$ cat src/rtl/merge8to16_sorter.sv
// Merges two ascending 8-key lists into one ascending 16-key list through a Batcher odd-even merge network.
// Result is registered one cycle after in_valid; one merge per cycle, with no backpressure.
module merge8to16_sorter #(
    parameter int WIDTH = 3,
    parameter int N     = 8
) (
    input  logic                   clk,
    input  logic                   rst,
    input  logic                   in_valid,
    input  logic [N*WIDTH-1:0]     a,
    input  logic [N*WIDTH-1:0]     b,
    output logic                   out_valid,
    output logic [2*N*WIDTH-1:0]   c
);

    localparam int M = 2 * N;

    logic [WIDTH-1:0]     w_key [M];
    logic [WIDTH-1:0]     w_tmp;
    logic [M*WIDTH-1:0]   w_net;
    logic [M*WIDTH-1:0]   r_c;
    logic                 r_vld;

    // Ranks of stride N, N/2, ..., 1; both halves are already sorted,
    // so only the final merge stage of Batcher's sort is needed.
    always_comb begin
        w_tmp = '0;
        w_net = '0;
        for (int i = 0; i < N; i++) begin
            w_key[i]     = a[i*WIDTH +: WIDTH];
            w_key[i + N] = b[i*WIDTH +: WIDTH];
        end
        for (int k = N; k >= 1; k = k / 2) begin
            for (int j = k % N; j + k < M; j = j + 2 * k) begin
                for (int i = 0; i < k; i++) begin
                    if (w_key[i + j] > w_key[i + j + k]) begin
                        w_tmp              = w_key[i + j];
                        w_key[i + j]       = w_key[i + j + k];
                        w_key[i + j + k]   = w_tmp;
                    end
                end
            end
        end
        for (int i = 0; i < M; i++) begin
            w_net[i*WIDTH +: WIDTH] = w_key[i];
        end
    end

    always_ff @(posedge clk) begin
        if (rst) begin
            r_c   <= '0;
            r_vld <= 1'b0;
        end else begin
            r_vld <= in_valid;
            if (in_valid) begin
                r_c <= w_net;
            end
        end
    end

    assign c         = r_c;
    assign out_valid = r_vld;

endmodule

$ cat config.mk
export PLATFORM = asap7
export DESIGN_NAME = merge8to16_sorter
export DESIGN_NICKNAME = d
export VERILOG_FILES = /design/src/rtl/merge8to16_sorter.sv
export SDC_FILE = /design/constraint.sdc
export NUM_CORES = 1
export LEC_CHECK = 0
export BUFFER_PORTS_ARGS = -buffer_cell BUFx3_ASAP7_75t_R
export CORE_AREA = 1.2 1.2 18.3 18.5
export CORNER = BC
export DETAILED_ROUTE_END_ITERATION = 8
export DIE_AREA = 0 0 19.5 19.7
export HOLD_SLACK_MARGIN = 5.0
export PLACE_DENSITY_LB_ADDON = 0.25
export SLEW_MARGIN = 20
export SYNTH_ARGS = -nofsm -noshare
export SYNTH_HDL_FRONTEND = slang
export SYNTH_SLANG_ARGS = --single-unit
$ cat constraint.sdc
# times in ps, capacitances in fF
create_clock -name clk -period 280 [get_ports clk]
set_input_delay 0 -clock clk [delete_from_list [all_inputs] [get_ports clk]]
set_output_delay 0 -clock clk [all_outputs]
set_load 1 [all_outputs]
# After elaboration in Yosys (flattened, before gate mapping)
# Index checks and enable logic that the tools add are counted.
[totals] regBits=49 latch_bits=0 ram_bits=0 romBits=0 out_inout_bits=49 memories=0
[classes] add_sub_neg=0 multipliers=0 div_mod_pow=0 n_lt_le_gt_ge=25 eq_ne=0 shifts=0 mux=43 bitwise_logic=0 reduce_logical=0
[ops] cell="$mux W3" n=36
[ops] cell="$gt A3 B3 Y1" n=25
[ops] cell="$mux W6" n=7

# Logic depth before layout (Yosys ltp)
# Gate-level depths: netlist of run 1.
[logic_depth] word_depth=8 ltp_mapped=12 mapped_depth_nobuf=10

# Worst setup path after synthesis of run 1
# No wires, ideal clock.
[synth_path] path_type="input to register" from="input a[14]" to="register r_c[18] (netlist: c[18])" setup_ps=15.2 arrival_time_ps=216.1 required_time_ps=264.8 path_slack_ps=48.7 cell_stages=12 path_buffers=2 cell_sequence="BUFx6f INVx5 AO21x1 AO21x1 BUFx6f OR3x2 AO22x2 OA21x2 AO21x2 AO32x2 AOI22x1 OA31x2"
[synth_between] elab_chain_cells=8
[synth_rtl] item="start, declared" line_no="10" text="input logic [N*WIDTH-1:0] a,"
[synth_rtl] item="$gt A3 B3 Y1" line_no="36" text="if (w_key[i + j] > w_key[i + j + k]) begin"
[synth_rtl] item="$mux W3 *" line_no="36"
[synth_rtl] item="$gt A3 B3 Y1" line_no="36"
[synth_rtl] item="$mux W3 *" line_no="36"
[synth_rtl] item="$gt A3 B3 Y1" line_no="36"
[synth_rtl] item="$mux W3 *" line_no="36"
[synth_rtl] item="$gt A3 B3 Y1" line_no="36"
[synth_rtl] item="$mux W6 *" line_no="36"
[synth_rtl] item="end signal, assigned" line_no="56" text="r_c <= w_net;"
[synth_rtl] item="end, declared" line_no="21" text="logic [M*WIDTH-1:0] r_c;"
# Every way passes the cells marked *; elsewhere a longest branch is shown, timed or not.
# A chain may end at the register's enable or synchronous reset.

# Final worst setup path of run 1
[layout_path] from="input a[20]" to="register r_c[33] (netlist: c[33])"
# Same word-level chain as after synthesis.

==> results of run 1 <==
-- flip-flops by register name, indices dropped and copies added, names as in the netlist --
name / flops
c: 48
out_valid: 1
-- tightest hold or removal path, delay by kind of cell --
family                 cells  cell delay (ps)
AOI/OAI and AO/OA          4               46
buffers and inverters      2               19
-- worst min path at each step --
stage,start,to,slack [ps],cells after the start
CTS,a[3],c[6],5,6
detailed placement,in_valid,c[12],31,2
floorplan,in_valid,out_valid,8,1
finish,a[3],c[6],6,6
global route,a[3],c[6],6,6
global placement,in_valid,c[12],31,2
-- routing by layer --
| metal | up-vias | part of all wire | track usage |
|---|---|---|---|
| M2 | 3838 | 0.46 | 0.162 |
| M3 | 282 | 0.45 | 0.122 |
| M5 | 0 | 0.029 | 0.0134 |
| M7 | - | 0 | 0 |
| M4 | 56 | 0.061 | 0.0186 |
| M6 | 0 | 0 | 0 |
| M1 | 2920 | - | - |
-- power by group through the flow --
stage          clock network, W  logic (W)  registers (W)
5_1_grt                0.000163   0.000567       0.000310
3_5_place_dp                  0   0.000527       0.000318
6_report               0.000151   0.000541       0.000308
3_3_place_gp                  0   0.000526       0.000318
2_1_floorplan                 0   0.000428       0.000315
4_1_cts                0.000156   0.000543       0.000308
-- cell usage in the layout, fill, tap and decap left out, types with 19 or more instances in the layout --
master / netlist / routed
AOI211x1_ASAP7_75t_R: 21 / 21
OR2x2_ASAP7_75t_R: 20 / 20
NOR2x1_ASAP7_75t_R: 51 / 51
BUFx3_ASAP7_75t_R: 3 / 104
NAND2x1_ASAP7_75t_R: 53 / 53
OAI21x1_ASAP7_75t_R: 23 / 23
OA21x2_ASAP7_75t_R: 51 / 51
OR3x1_ASAP7_75t_R: 34 / 34
INVx1_ASAP7_75t_R: 101 / 101
AND3x1_ASAP7_75t_R: 36 / 36
DFFHQNx1_ASAP7_75t_R: 49 / 49
AO21x1_ASAP7_75t_R: 54 / 54
BUFx2_ASAP7_75t_R: 20 / 43
OA211x2_ASAP7_75t_R: 39 / 39
AND2x2_ASAP7_75t_R: 36 / 36
AOI21x1_ASAP7_75t_R: 19 / 19
-- cell families (layout without fill, tap and decap cells) --
logic type,Yosys count,after routing
and+or+nand+nor,247,247
AOI/OAI and AO/OA,294,294
buffers and inverters,145,265
DFF,49,49
adders and majority gates,14,14
-- final cells by class --
cell class | count | area share
timing repair buffer | 147 | 0.127
inverter | 110 | 0.0518
multi-input combinational | 555 | 0.626
sequential | 49 | 0.148
clock buffer | 5 | 0.00530
tap | 126 | 0.0382
clock inverter | 3 | 0.00273
-- stage by stage --
stage,area [µm²],utilization,setup slack [ps],power (W),hold WS (ps)
after floorplan,82.9,-,48.7,0.000743,7.96
after global placement,92.3,0.319,32.2,0.000844,30.6
after detailed placement,92.3,0.319,30.3,0.000845,31.4
after CTS,96.2,0.333,74.2,0.00101,5.07
after global routing,96.2,0.333,66.4,0.00104,6.39
final,96.2,0.333,70.0,0.00100,5.71
-- repair_timing --
item,in CTS,in global routing
hold buffers,43,0
resized for setup,0,0
hold endpoints to repair,40,0
==> impl_summary.md, run 1 <==
Critical path
By startpoint and endpoint, the worst setup path is classified as in -> reg. Traced cell by cell, the critical path runs through BUFx2, BUFx3, INVx1, OR3x1, OA211x2, AO21x1, OA21x2, OA22x2, OR3x1, AO22x1, NAND2x1, AO221x1. The number of buffers and inverters on the critical path is 3. For the worst setup path, the data required time is 319 ps. Broken down by cell family, the worst path's largest delay share belongs to compound AO/OA/AOI/OAI gates.

The most numerous cell type found on the critical path is OR3x1_ASAP7_75t_R. On the worst path, the slowest cell contributes a delay of 28 ps. The worst setup path is captured at a register. On the critical path, the stage with the largest delay is an instance of OR3x1_ASAP7_75t_R. The critical-path maximum fanout is 11. The termination of the worst setup path is c[33]. The total number of cells along the worst setup path is 12. The startpoint identified for the worst register-to-register timing path is c[13].

The arrival time at the worst endpoint is 249 ps. The slack of the worst reg-to-reg path is 185 ps. The kind of start point of the critical path is an input port. The launch point of the critical path is a[20].

For the worst flop-to-flop path, the logic depth is 3. The endpoint identified for the worst register-to-register timing path is c[13].

Die
The die width is 19.5 µm. The total die area is 384 µm². The initial cell density of the core is 0.286. Measured along the y axis, the die boundary spans 19.7 µm.

The standard-cell row count is 63. The placeable core area is 289 µm². Pin placement for this block handled 100 I/O pins.

Synthesis
The xor and xnor area share after synthesis is 0. Summed over all instances, the cell type with the most area after synthesis is DFFHQNx1_ASAP7_75t_R. The netlist uses 44 different library cells.

The async set-reset flop share out of synthesis is 0. The average cell area after synthesis is 0.111 µm². The post-synthesis instance total is 749.

The most repeated cell in the gate-level netlist after synthesis is INVx1_ASAP7_75t_R. By area the synthesized netlist is led by DFFHQNx1_ASAP7_75t_R (17%), OA21x2_ASAP7_75t_R (6.3%), AO21x1_ASAP7_75t_R (5.7%). The number of warnings issued by yosys is 1. The post-synthesis compound-gate area fraction was 0.439.

Of the total synthesized cell area, the portion taken by full adders, half adders and majority gates is 0.0222. The share of synthesized area in the top cell type comes to 0.172. Counting instances in the post-synthesis netlist gives the leading cell types as INVx1_ASAP7_75t_R (101), AO21x1_ASAP7_75t_R (54), NAND2x1_ASAP7_75t_R (53). The main flop type after synthesis is DFFHQNx1_ASAP7_75t_R. After synthesis the netlist holds a flip-flop and latch count of 49. Counting every net in the synthesized netlist gives 800. The simple-gate share of the synthesized area is 0.266.

After synthesis, the largest family of logic cells by area is compound AO/OA/AOI/OAI gates. The post-synthesis sequential area ratio is 0.172. The mapped netlist covers 82.9 µm².

Detailed routing
For this block, the routed nets add up to 2090 µm of wire. The post-detailed-route via-to-cell ratio is 7.13. The post-detailed-route count of antenna-violating nets is 0.

The final routed wire length divided by cell count is 2.10 µm. The detailed-routing wirelength on M2 is 953 µm. The number of DRC violations after detailed-routing iteration 0 is 160. The number of detailed-route iterations in the first pass is 4. The number of DRC violations after detailed routing is 0. The total length of routed M3 wires is 950 µm. The final route contains 7096 vias. The routed design uses 127 µm of M4 wire.

Global route
The global route total overflow is 0. The number of global-route vias before repair is 6298. The first global-routing pass estimated 3250 µm of wire. The maximum number of pins on one net before global-route repair is 32. The total global-route track usage is 0.0649.

STA
Based on the critical path, the design can be clocked at up to 4760 MHz. The final number of setup-violating endpoints is 0. Setup repair after global routing left no endpoint under its margin. The share of the clock period used by the worst path after layout is 0.750.

The headroom to the max-slew limit is 0.742. The setup TNS is 0 ps. The final-report max-slew violation count was 0. For the pin with the worst max-slew slack, the measured transition is 82.6 ps.

The hold violation total from the final report came to 0. The clock arrives with 0 ps of skew. For the finished layout, the period the worst path requires is 210 ps.

Power
The analysis attributes to cell leakage a power of 57.1 nW. The worst supply voltage drop on vdd is 0.00262 V. The register share of total power is 0.308. The switching part of the total is 0.395.

The internal power is 0.000604 W. Of the total power, the clock network draws 0.151. The power spent charging and discharging nets is 0.000395 W.

The share of total power dissipated in combinational logic is 0.541. For this design the ratio of total power to cell area is 10400 mW/mm².

Layout
The number of inserted diodes is 0. The finished layout holds 995 standard cells, fillers aside. In the final layout, the share of cells above drive strength 1 is 0.415. The layout-stage area growth over the synthesis result is 16.2%. After filler insertion, the fill cell instance count of the layout stands at 1504. In the final layout, the multi-input gates occupy 60.3 µm². At the end of the flow, the number of nets in the layout was 919.

The area used by sequential logic in the layout is 14.3 µm².

Clocking
The number of clock buffers added by TritonCTS is 5. Clock-pin slew was measured on the worst setup and hold paths at 23 ps. The master cell of the clock root buffer is BUFx4_ASAP7_75t_R. The number of clock sinks seen by CTS is 49.

The H-tree depth reported by CTS is 2. TritonCTS built the clock tree. In this run the post-CTS setup repair buffer count came out at 0. In this run the deepest clock path goes through 2 buffers.

The later pin in the worst-skew pair is clocked with a latency of 46 ps.

Placed design
The placed cell count is 944. Input and output buffers added on the ports amount to 99. Once detailed placement completed, the half-perimeter wirelength came to 1690 µm.

The congestion estimate from routability-driven global placement came to 0.555.

Min path
The classification of the worst-slack hold path is in -> reg.

Run
Across the run, the number of max-cap violations was 0.

Run status
The run finished with clean final reports.
Note: power is estimated with default switching activity, not from simulation.
==> inputs of run 2 (changes only) <==
--- a/config.mk
+++ b/config.mk
@@ -5,11 +5,12 @@
 export SDC_FILE = /design/constraint.sdc
 export NUM_CORES = 1
 export LEC_CHECK = 0
+export ABC_AREA = 1
 export BUFFER_PORTS_ARGS = -buffer_cell BUFx3_ASAP7_75t_R
-export CORE_AREA = 1.2 1.2 18.3 18.5
+export CORE_AREA = 1.2 1.2 19.6 19.8
 export CORNER = BC
 export DETAILED_ROUTE_END_ITERATION = 8
-export DIE_AREA = 0 0 19.5 19.7
+export DIE_AREA = 0 0 20.8 21
 export HOLD_SLACK_MARGIN = 5.0
 export PLACE_DENSITY_LB_ADDON = 0.25
 export SLEW_MARGIN = 20
==> constraint.sdc (replaced) <==
# times in ps, capacitances in fF
create_clock -name clk -period 200 [get_ports clk]
set_input_delay 0 -clock clk [delete_from_list [all_inputs] [get_ports clk]]
set_output_delay 0 -clock clk [all_outputs]
set_load 1 [all_outputs]
==> impl_summary.md, run 2 <==
Clocking
The clock insertion delay at the later pin of the skew report is 45 ps (about the same). TritonCTS built the clock tree. The number of clock sinks seen by CTS came to 49 (unchanged). The total CTS buffers is 5 (unchanged).

The master cell of the clock root buffer is BUFx4_ASAP7_75t_R. The H-tree depth reported by CTS is 2 (unchanged). The post-CTS clock slew at the launch and capture registers of the worst setup and hold paths is 22 ps (-2 ps). The deepest clock path buffer count was 2 (unchanged).

Detailed routing
The uppermost layer routed is M5. The post-detailed-route count of antenna-violating nets was 0 (unchanged). The post-detailed-route via-to-cell ratio was 5.55 (-22%). The number of DRC violations after detailed routing is 0 (unchanged). The total wire length came to 2280 µm (+8.8%).

The number of DRC violations after detailed-routing iteration 0 was 76 (-53%). The M4 wire length is 115 µm (-9.4%). The detailed-routing wirelength on M2 is 929 µm (-2.5%). The number of detailed-route iterations in the first pass was 4 (unchanged).

The final routed wire length divided by cell count is 1.44 µm (-31%). The total length of routed M3 wires is 1160 µm (+23%). The total number of vias is 8772 (+24%).

Critical path
The largest individual stage delay along the critical path comes from the cell AOI21x1_ASAP7_75t_R. The cell that appears most often on the critical path is NAND2x1_ASAP7_75t_R. The arrival time at the worst endpoint is 298 ps (+49 ps). The stage delay of the slowest cell on the critical path is 22 ps (-6 ps).

The number of buffers and inverters on the critical path is 5 (+2). The critical-path maximum fanout is 5 (-6). The kind of start point of the critical path is an input port. The critical path endpoint category is a register.

The setup path with the least slack is of type in -> reg. Traced cell by cell, the critical path runs through BUFx6f, INVx4, NOR2x1, NAND2x1, AOI21x1, NAND2x1, NAND2x1, NOR2x1, NOR2x1, OAI21x1, BUFx3, NAND2x1, AOI21x1, BUFx3, NAND2x2, AOI21x1, BUFx3, OAI21x1, NAND2x1, NAND2x1, NAND2x1, AOI21x1, NOR2x1, OAI21x1. Grouping stages by cell kind, the critical path spends the most delay in simple AND/OR/NAND/NOR gates. The required time of the critical path is 238 ps (-81 ps).

Placed design
The post-place instance area is 133 µm² (+44%). The count of input and output buffers is 99 (unchanged). The pre-CTS worst setup slack was -126 ps (-157 ps).

The routability-driven placement congestion ratio was 0.537 (-3.3%). The half-perimeter wire length after placement was 1940 µm (+15%).

STA
The final number of setup-violating endpoints was 28 (+28). The largest clock skew in the final design came to 0 ps (unchanged). Based on the critical path, the design can be clocked at up to 3840 MHz. The final-report max-slew violation count is 0 (unchanged). The hold violation total from the final report is 0 (unchanged). Setup repair after global routing could not meet its margin everywhere. The clock period minus worst slack is 260 ps.

The worst path setup slack after routing is -60.2 ps (-130 ps). The headroom to the max-slew limit is 0.753 (+0.0109). The share of the clock period used by the worst path after layout is 1.30. The worst hold margin came to 8.92 ps (+3.21 ps). The actual transition at the worst max-transition pin is 79.2 ps (-3.48 ps).

Synthesis
In the synthesized netlist, the cells that appear most often are NAND2x1_ASAP7_75t_R (292), INVx1_ASAP7_75t_R (162), NOR2x1_ASAP7_75t_R (138). The cell area after synthesis was 97.1 µm² (+17%). The main flop type after synthesis is DFFHQNx1_ASAP7_75t_R. Yosys instantiated no cell more often than NAND2x1_ASAP7_75t_R. The async set-reset flop share out of synthesis is 0 (unchanged). The net count of the mapped netlist is 1045 (+31%). The area fraction of the dominant cell type after synthesis came to 0.263 (+0.0906).

The number of warnings issued by yosys is 1 (unchanged). After synthesis, the cell types taking the most area are NAND2x1_ASAP7_75t_R (26%), OAI21x1_ASAP7_75t_R (16%), DFFHQNx1_ASAP7_75t_R (15%). The total of flip-flops plus latches after synthesis is 49 (unchanged).

Of all cell types, the one taking the most synthesized area is NAND2x1_ASAP7_75t_R. The average cell area after synthesis is 0.0977 µm² (-12%). The post-synthesis sequential area ratio is 0.147 (-0.0253). The post-synthesis instance total is 994 (+33%).

The post-synthesis cell type count is 28 (-36%).

Layout
The number of inserted diodes was 0 (unchanged). The fraction of layout cells with a size suffix above 1 is 0.449 (+0.0340). The number of filler instances in the final layout is 1824 (+21%). The number of nets in the final layout is 1494 (+63%).

The number of flip-flops under the largest register name is 48 (unchanged). The library cell used most frequently in the layout, excluding fill and tap cells, is BUFx3_ASAP7_75t_R. The summed area of non-filler cells in the final layout was 151 µm² (+57%).

The layout-stage area growth over the synthesis result is 55.5%. The top cell types in the final layout, fill and taps aside, are BUFx3_ASAP7_75t_R (370), NAND2x1_ASAP7_75t_R (262), INVx1_ASAP7_75t_R (137), OAI21x1_ASAP7_75t_R (137), NOR2x1_ASAP7_75t_R (116).

Run status
The run finished, with violations left. The checks that failed: setup timing.

Die
The total die area came to 437 µm² (+14%). The standard-cell row count is 68 (+7.9%). The placeable core area is 336 µm² (+16%). The die width came to 20.8 µm (+6.7%). The I/O pin count is 100 (unchanged). The initial cell density of the core was 0.289 (+0.00254). The die extent in y came to 21 µm (+6.6%).

Min path
The classification of the worst-slack hold path is in -> reg.

Global route
The global route total overflow came to 0 (unchanged). The maximum number of pins on one net before global-route repair is 22 (-31%). The total global-route track usage is 0.0651 (+0.000179). The global-route wire length before repair is 3800 µm (+17%). The number of global-route vias before repair came to 8516 (+35%).

Power
The static leakage is 106 nW (+85%). The cell area power density is 16500 mW/mm² (+59%). The worst supply voltage drop on vdd came to 0.00505 V (+92%). The post-layout total power was 0.00250 W (+150%).

Run
The number of max-cap violations was 0 (unchanged).
[run 2: changes by cell type after synthesis, sizes merged, moves of 32 or more]
cell   before  now
NAND2      54  309
OAI21      23  137
NOR2       52  140
INV       110  193
AO21       56   11
OA21       51   14
OA211      39    3
OR3        36    1
AOI21      19   53
AND3       36    4
[run 2: cell families after synthesis]
logic type / Yosys count / share of synthesized area
and+or+nand+nor: 498 / 0.463
AOI/OAI and AO/OA: 239 / 0.284
buffers and inverters: 208 / 0.106
DFF: 49 / 0.147
[run 2: stage by stage]
step                TNS, ps  instances  utilization
floorplan             -2971        994            -
global placement      -3235       1478        0.397
detailed placement    -3297       1478        0.397
CTS                   -1433       1562        0.440
global route          -1932       1580        0.449
finish                -1568       1580        0.449
[run 2: worst paths after layout]
check	start	endpoint	slack [ps]	cells past startpoint
worst min-delay path	b[20]	c[41]	9	5
worst max register to register	c[2]	c[2]	105	4
worst max-delay path	a[21]	c[37]	-60	24
worst min register to register	c[17]	c[17]	44	2
[run 2: area by class of cell]
type                       instances  area (µm²)  share of cell area
clock buffer                       8        1.41             0.00937
inverter                         193        10.5              0.0695
multi-input combinational        737        75.8               0.502
sequential                        49        14.3              0.0946
tap                              136        3.97              0.0263
timing repair buffer             457        45.0               0.298
[run 2: worst min-delay path: stages]
cell                delay (ps)
BUFx3_ASAP7_75t_R           11
BUFx3_ASAP7_75t_R           13
NOR2x1_ASAP7_75t_R           9
INVx1_ASAP7_75t_R           12
AO32x1_ASAP7_75t_R          21
[run 2: power breakdown]
group	switching [W]	total, W	internal [W]
clock network	0.000134	0.000328	0.000194
logic	0.000905	0.00172	0.000812
registers	0.0000122	0.000450	0.000438
total	0.00105	0.00250	0.00144
[run 2: routing by layer]
| metal | up-vias | GRT usage |
|---|---|---|
| M6 | 0 | 0 |
| M2 | 4542 | 0.143 |
| M3 | 207 | 0.139 |
| M4 | 67 | 0.0175 |
| M1 | 3956 | - |
| M5 | 0 | 0.0134 |
| M7 | - | 0 |
[run 2: repair_timing]
item | CTS | global route
resized for setup | 189 | 29
setup buffers | 48 | 18
endpoints found under the hold margin | 20 | 0
setup endpoints to repair | 28 | 28
hold buffers | 27 | 0
gates cloned | 1 | 0
pin swaps | 180 | 79
==> inputs of run 3 (changes only) <==
--- a/config.mk
+++ b/config.mk
@@ -7,10 +7,10 @@
 export LEC_CHECK = 0
 export ABC_AREA = 1
 export BUFFER_PORTS_ARGS = -buffer_cell BUFx3_ASAP7_75t_R
-export CORE_AREA = 1.2 1.2 19.6 19.8
+export CORE_AREA = 1.2 1.2 20.7 20.9
 export CORNER = BC
 export DETAILED_ROUTE_END_ITERATION = 8
-export DIE_AREA = 0 0 20.8 21
+export DIE_AREA = 0 0 21.9 22.1
 export HOLD_SLACK_MARGIN = 5.0
 export PLACE_DENSITY_LB_ADDON = 0.25
 export SLEW_MARGIN = 20
==> impl_summary.md, run 3 (synthesized netlist as in run 2, its figures left out) <==
Clocking
The clock insertion delay at the later pin of the skew report is 46 ps (about the same). Clock tree synthesis selected as its root buffer the cell BUFx4_ASAP7_75t_R. The deepest clock path buffer count is 2 (unchanged). The post-CTS clock slew at the launch and capture registers of the worst setup and hold paths is 21 ps (about the same). TritonCTS built the clock tree. The total CTS buffers was 5 (unchanged). The H-tree depth reported by CTS is 2 (unchanged).

The number of clock sinks seen by CTS came to 49 (unchanged).

STA
The largest clock skew in the final design was 0 ps (unchanged). The clock period minus worst slack came to 259 ps (-0.814 ps). The actual transition at the worst max-transition pin is 70.5 ps (-8.63 ps). The headroom to the max-slew limit is 0.780 (+0.0270). The worst path setup slack after routing is -59.4 ps (+0.814 ps). Setup repair after global routing could not meet its margin everywhere.

The worst hold margin was 7.55 ps (-1.37 ps). The share of the clock period used by the worst path after layout came to 1.30 (-0.00407). The final-report max-slew violation count is 0 (unchanged). The highest achievable clock rate is 3860 MHz (+0.31%). The final number of setup-violating endpoints was 28 (unchanged). The hold violation total from the final report was 0 (unchanged).

Die
The die extent in y is 22.1 µm (+5.2%). The initial cell density of the core is 0.257 (-0.0320). The total die area was 484 µm² (+11%). The standard-cell row count is 72 (+5.9%).

The I/O pin count is 100 (unchanged). The die width is 21.9 µm (+5.3%). The placeable core area came to 378 µm² (+12%).

Placed design
The half-perimeter wire length after placement was 2050 µm (+5.3%). The count of input and output buffers is 99 (unchanged). The routability-driven placement congestion ratio is 0.547 (+1.8%).

Run
The number of max-cap violations came to 0 (unchanged).

Power
The post-layout total power is 0.00236 W (-5.5%). The cell area power density is 15800 mW/mm² (-4.5%). The static leakage is 104 nW (-1.9%). The worst supply voltage drop on vdd is 0.00404 V (-20%).

Detailed routing
The number of detailed-route iterations in the first pass is 4 (unchanged). The post-detailed-route via-to-cell ratio is 5.50 (-0.90%). The number of DRC violations after detailed routing came to 0 (unchanged).

The final routed wire length divided by cell count was 1.49 µm (+3.5%). The number of DRC violations after detailed-routing iteration 0 came to 75 (-1.3%). The total number of vias is 8721 (-0.58%). The total wire length is 2370 µm (+3.9%).

The post-detailed-route count of antenna-violating nets is 0 (unchanged).

Layout
The number of filler instances in the final layout is 2060 (+13%). The number of flip-flops under the largest register name is 48 (unchanged). The number of nets in the final layout is 1491 (-0.20%).

The utilization after layout is 0.395 (-0.0542). The fraction of layout cells with a size suffix above 1 was 0.447 (-0.00253). The area used by sequential logic in the layout came to 14.3 µm² (unchanged).

The area occupied by multi-input gates is 75.7 µm² (about the same). The layout-stage area growth over the synthesis result is 53.7%. In the layout the commonest cells are BUFx3_ASAP7_75t_R (377), NAND2x1_ASAP7_75t_R (263), INVx1_ASAP7_75t_R (138).

The most common library cell in the layout ignoring fill and taps is BUFx3_ASAP7_75t_R. The number of inserted diodes came to 0 (unchanged).

Critical path
The critical path endpoint category is a register. The end of the worst register-to-register path is c[2]. The launching point of the worst reg2reg path is c[2]. By startpoint and endpoint, the worst setup path is classified as in -> reg. The cell depth of the worst flop-to-flop path is 4 (unchanged). The arrival time at the worst endpoint came to 297 ps (about the same).

The critical-path maximum fanout was 6 (+1). The required time of the critical path is 237 ps (about the same). The worst setup path is launched from an input port. The slack of the worst reg-to-reg path is 105 ps (about the same).

Global route
The global-route wire length before repair is 3930 µm (+3.4%). The maximum number of pins on one net before global-route repair was 23 (+4.5%). The total global-route track usage is 0.0615 (-0.00366).

The number of global-route vias before repair is 8668 (+1.8%). The global route total overflow is 0 (unchanged).

Min path
The number of cells on the worst hold path is 5 (unchanged). The path with the worst hold slack has its endpoint at c[14]. The origin of the worst min-delay path is rst. The path class of the tightest hold or removal check is in -> reg.

Run status
The run finished, with violations left. The final reports fail on setup timing.
## run 3: changes by cell type in the layout (fill, tap and decap cells not counted), moves of 2 or more
| cell | before | now |
|---|---|---|
| BUFx6f_ASAP7_75t_R | 31 | 26 |
| INVx3_ASAP7_75t_R | 9 | 16 |
| BUFx12f_ASAP7_75t_R | 19 | 16 |
| INVx4_ASAP7_75t_R | 12 | 9 |
| INVx6_ASAP7_75t_R | 4 | 2 |
| BUFx3_ASAP7_75t_R | 370 | 377 |
| BUFx12_ASAP7_75t_R | 2 | 0 |
## run 3: timing repair
| action | CTS | global route |
|---|---|---|
| resized for setup | 192 | 7 |
| hold endpoints to repair | 17 | 0 |
| endpoints found under the setup margin | 28 | 28 |
| hold buffers | 25 | 0 |
| pin swaps | 150 | 61 |
| setup buffers | 56 | 13 |
| gates cloned | 1 | 0 |
## run 3: worst max-delay path by stage
stage,startpoint,end,slack (ps),cells after the start
3_3_place_gp,a[16],c[28],-121,22
3_5_place_dp,a[16],c[31],-123,21
4_1_cts,b[19],c[21],-59,24
2_1_floorplan,a[13],c[21],-113,22
6_report,b[16],c[31],-59,23
5_1_grt,b[1],c[15],-73,23
## run 3: area by class of cell
cell class | instances | share of cell area
multi-input combinational | 737 | 0.507
clock inverter | 1 | 0.000488
tap | 144 | 0.0281
timing repair buffer | 454 | 0.294
sequential | 49 | 0.0957
inverter | 193 | 0.0692
clock buffer | 7 | 0.00469
## run 3: through the flow
stage | setup slack (ps) | cells | TNS, ps | instance area, µm²
after floorplan | -113 | 994 | -2971 | 99.1
after global placement | -121 | 1482 | -3214 | 133
after detailed placement | -123 | 1482 | -3288 | 133
after CTS | -58.8 | 1572 | -1541 | 148
after global routing | -73.3 | 1585 | -1935 | 149
final | -59.4 | 1585 | -1562 | 149
## run 3: worst max-delay path, stage by stage
cell and delay, ps:
BUFx6f_ASAP7_75t_R 11, INVx4_ASAP7_75t_R 9, NAND2x2_ASAP7_75t_R 9, NAND2x1_ASAP7_75t_R 8, OAI21x1_ASAP7_75t_R 20, NAND2x1_ASAP7_75t_R 10
NAND2x1_ASAP7_75t_R 14, NOR2x1_ASAP7_75t_R 12, NAND2x1_ASAP7_75t_R 12, AOI21x1_ASAP7_75t_R 17, OAI21x1_ASAP7_75t_R 19, NAND2x2_ASAP7_75t_R 11
NAND2x1_ASAP7_75t_R 12, NAND2x1_ASAP7_75t_R 9, AOI21x1_ASAP7_75t_R 13, BUFx6f_ASAP7_75t_R 17, BUFx3_ASAP7_75t_R 13, NOR2x1_ASAP7_75t_R 7
OAI21x1_ASAP7_75t_R 11, NAND2x1_ASAP7_75t_R 9, AOI21x1_ASAP7_75t_R 20, NOR2x1_ASAP7_75t_R 15, OAI21x1_ASAP7_75t_R 11
## run 3: power by group
| group | switching, W | leakage, nW | internal, W |
|---|---|---|---|
| Sequential | 0.0000122 | 7.90 | 0.000438 |
| Combinational | 0.000903 | 95.1 | 0.000792 |
| Clock | 0.000131 | 0.560 | 0.0000815 |
| Total | 0.00105 | 104 | 0.00131 |
## run 3: metal layers
metal  up-vias  global-route usage  wire length (µm)
M1        3950                   -                 -
M2        4494               0.126               919
M3         196               0.137              1240
M4          81              0.0189               130
M5           0              0.0127                75
M6           0                   0                 0
M7           -                   0                 0
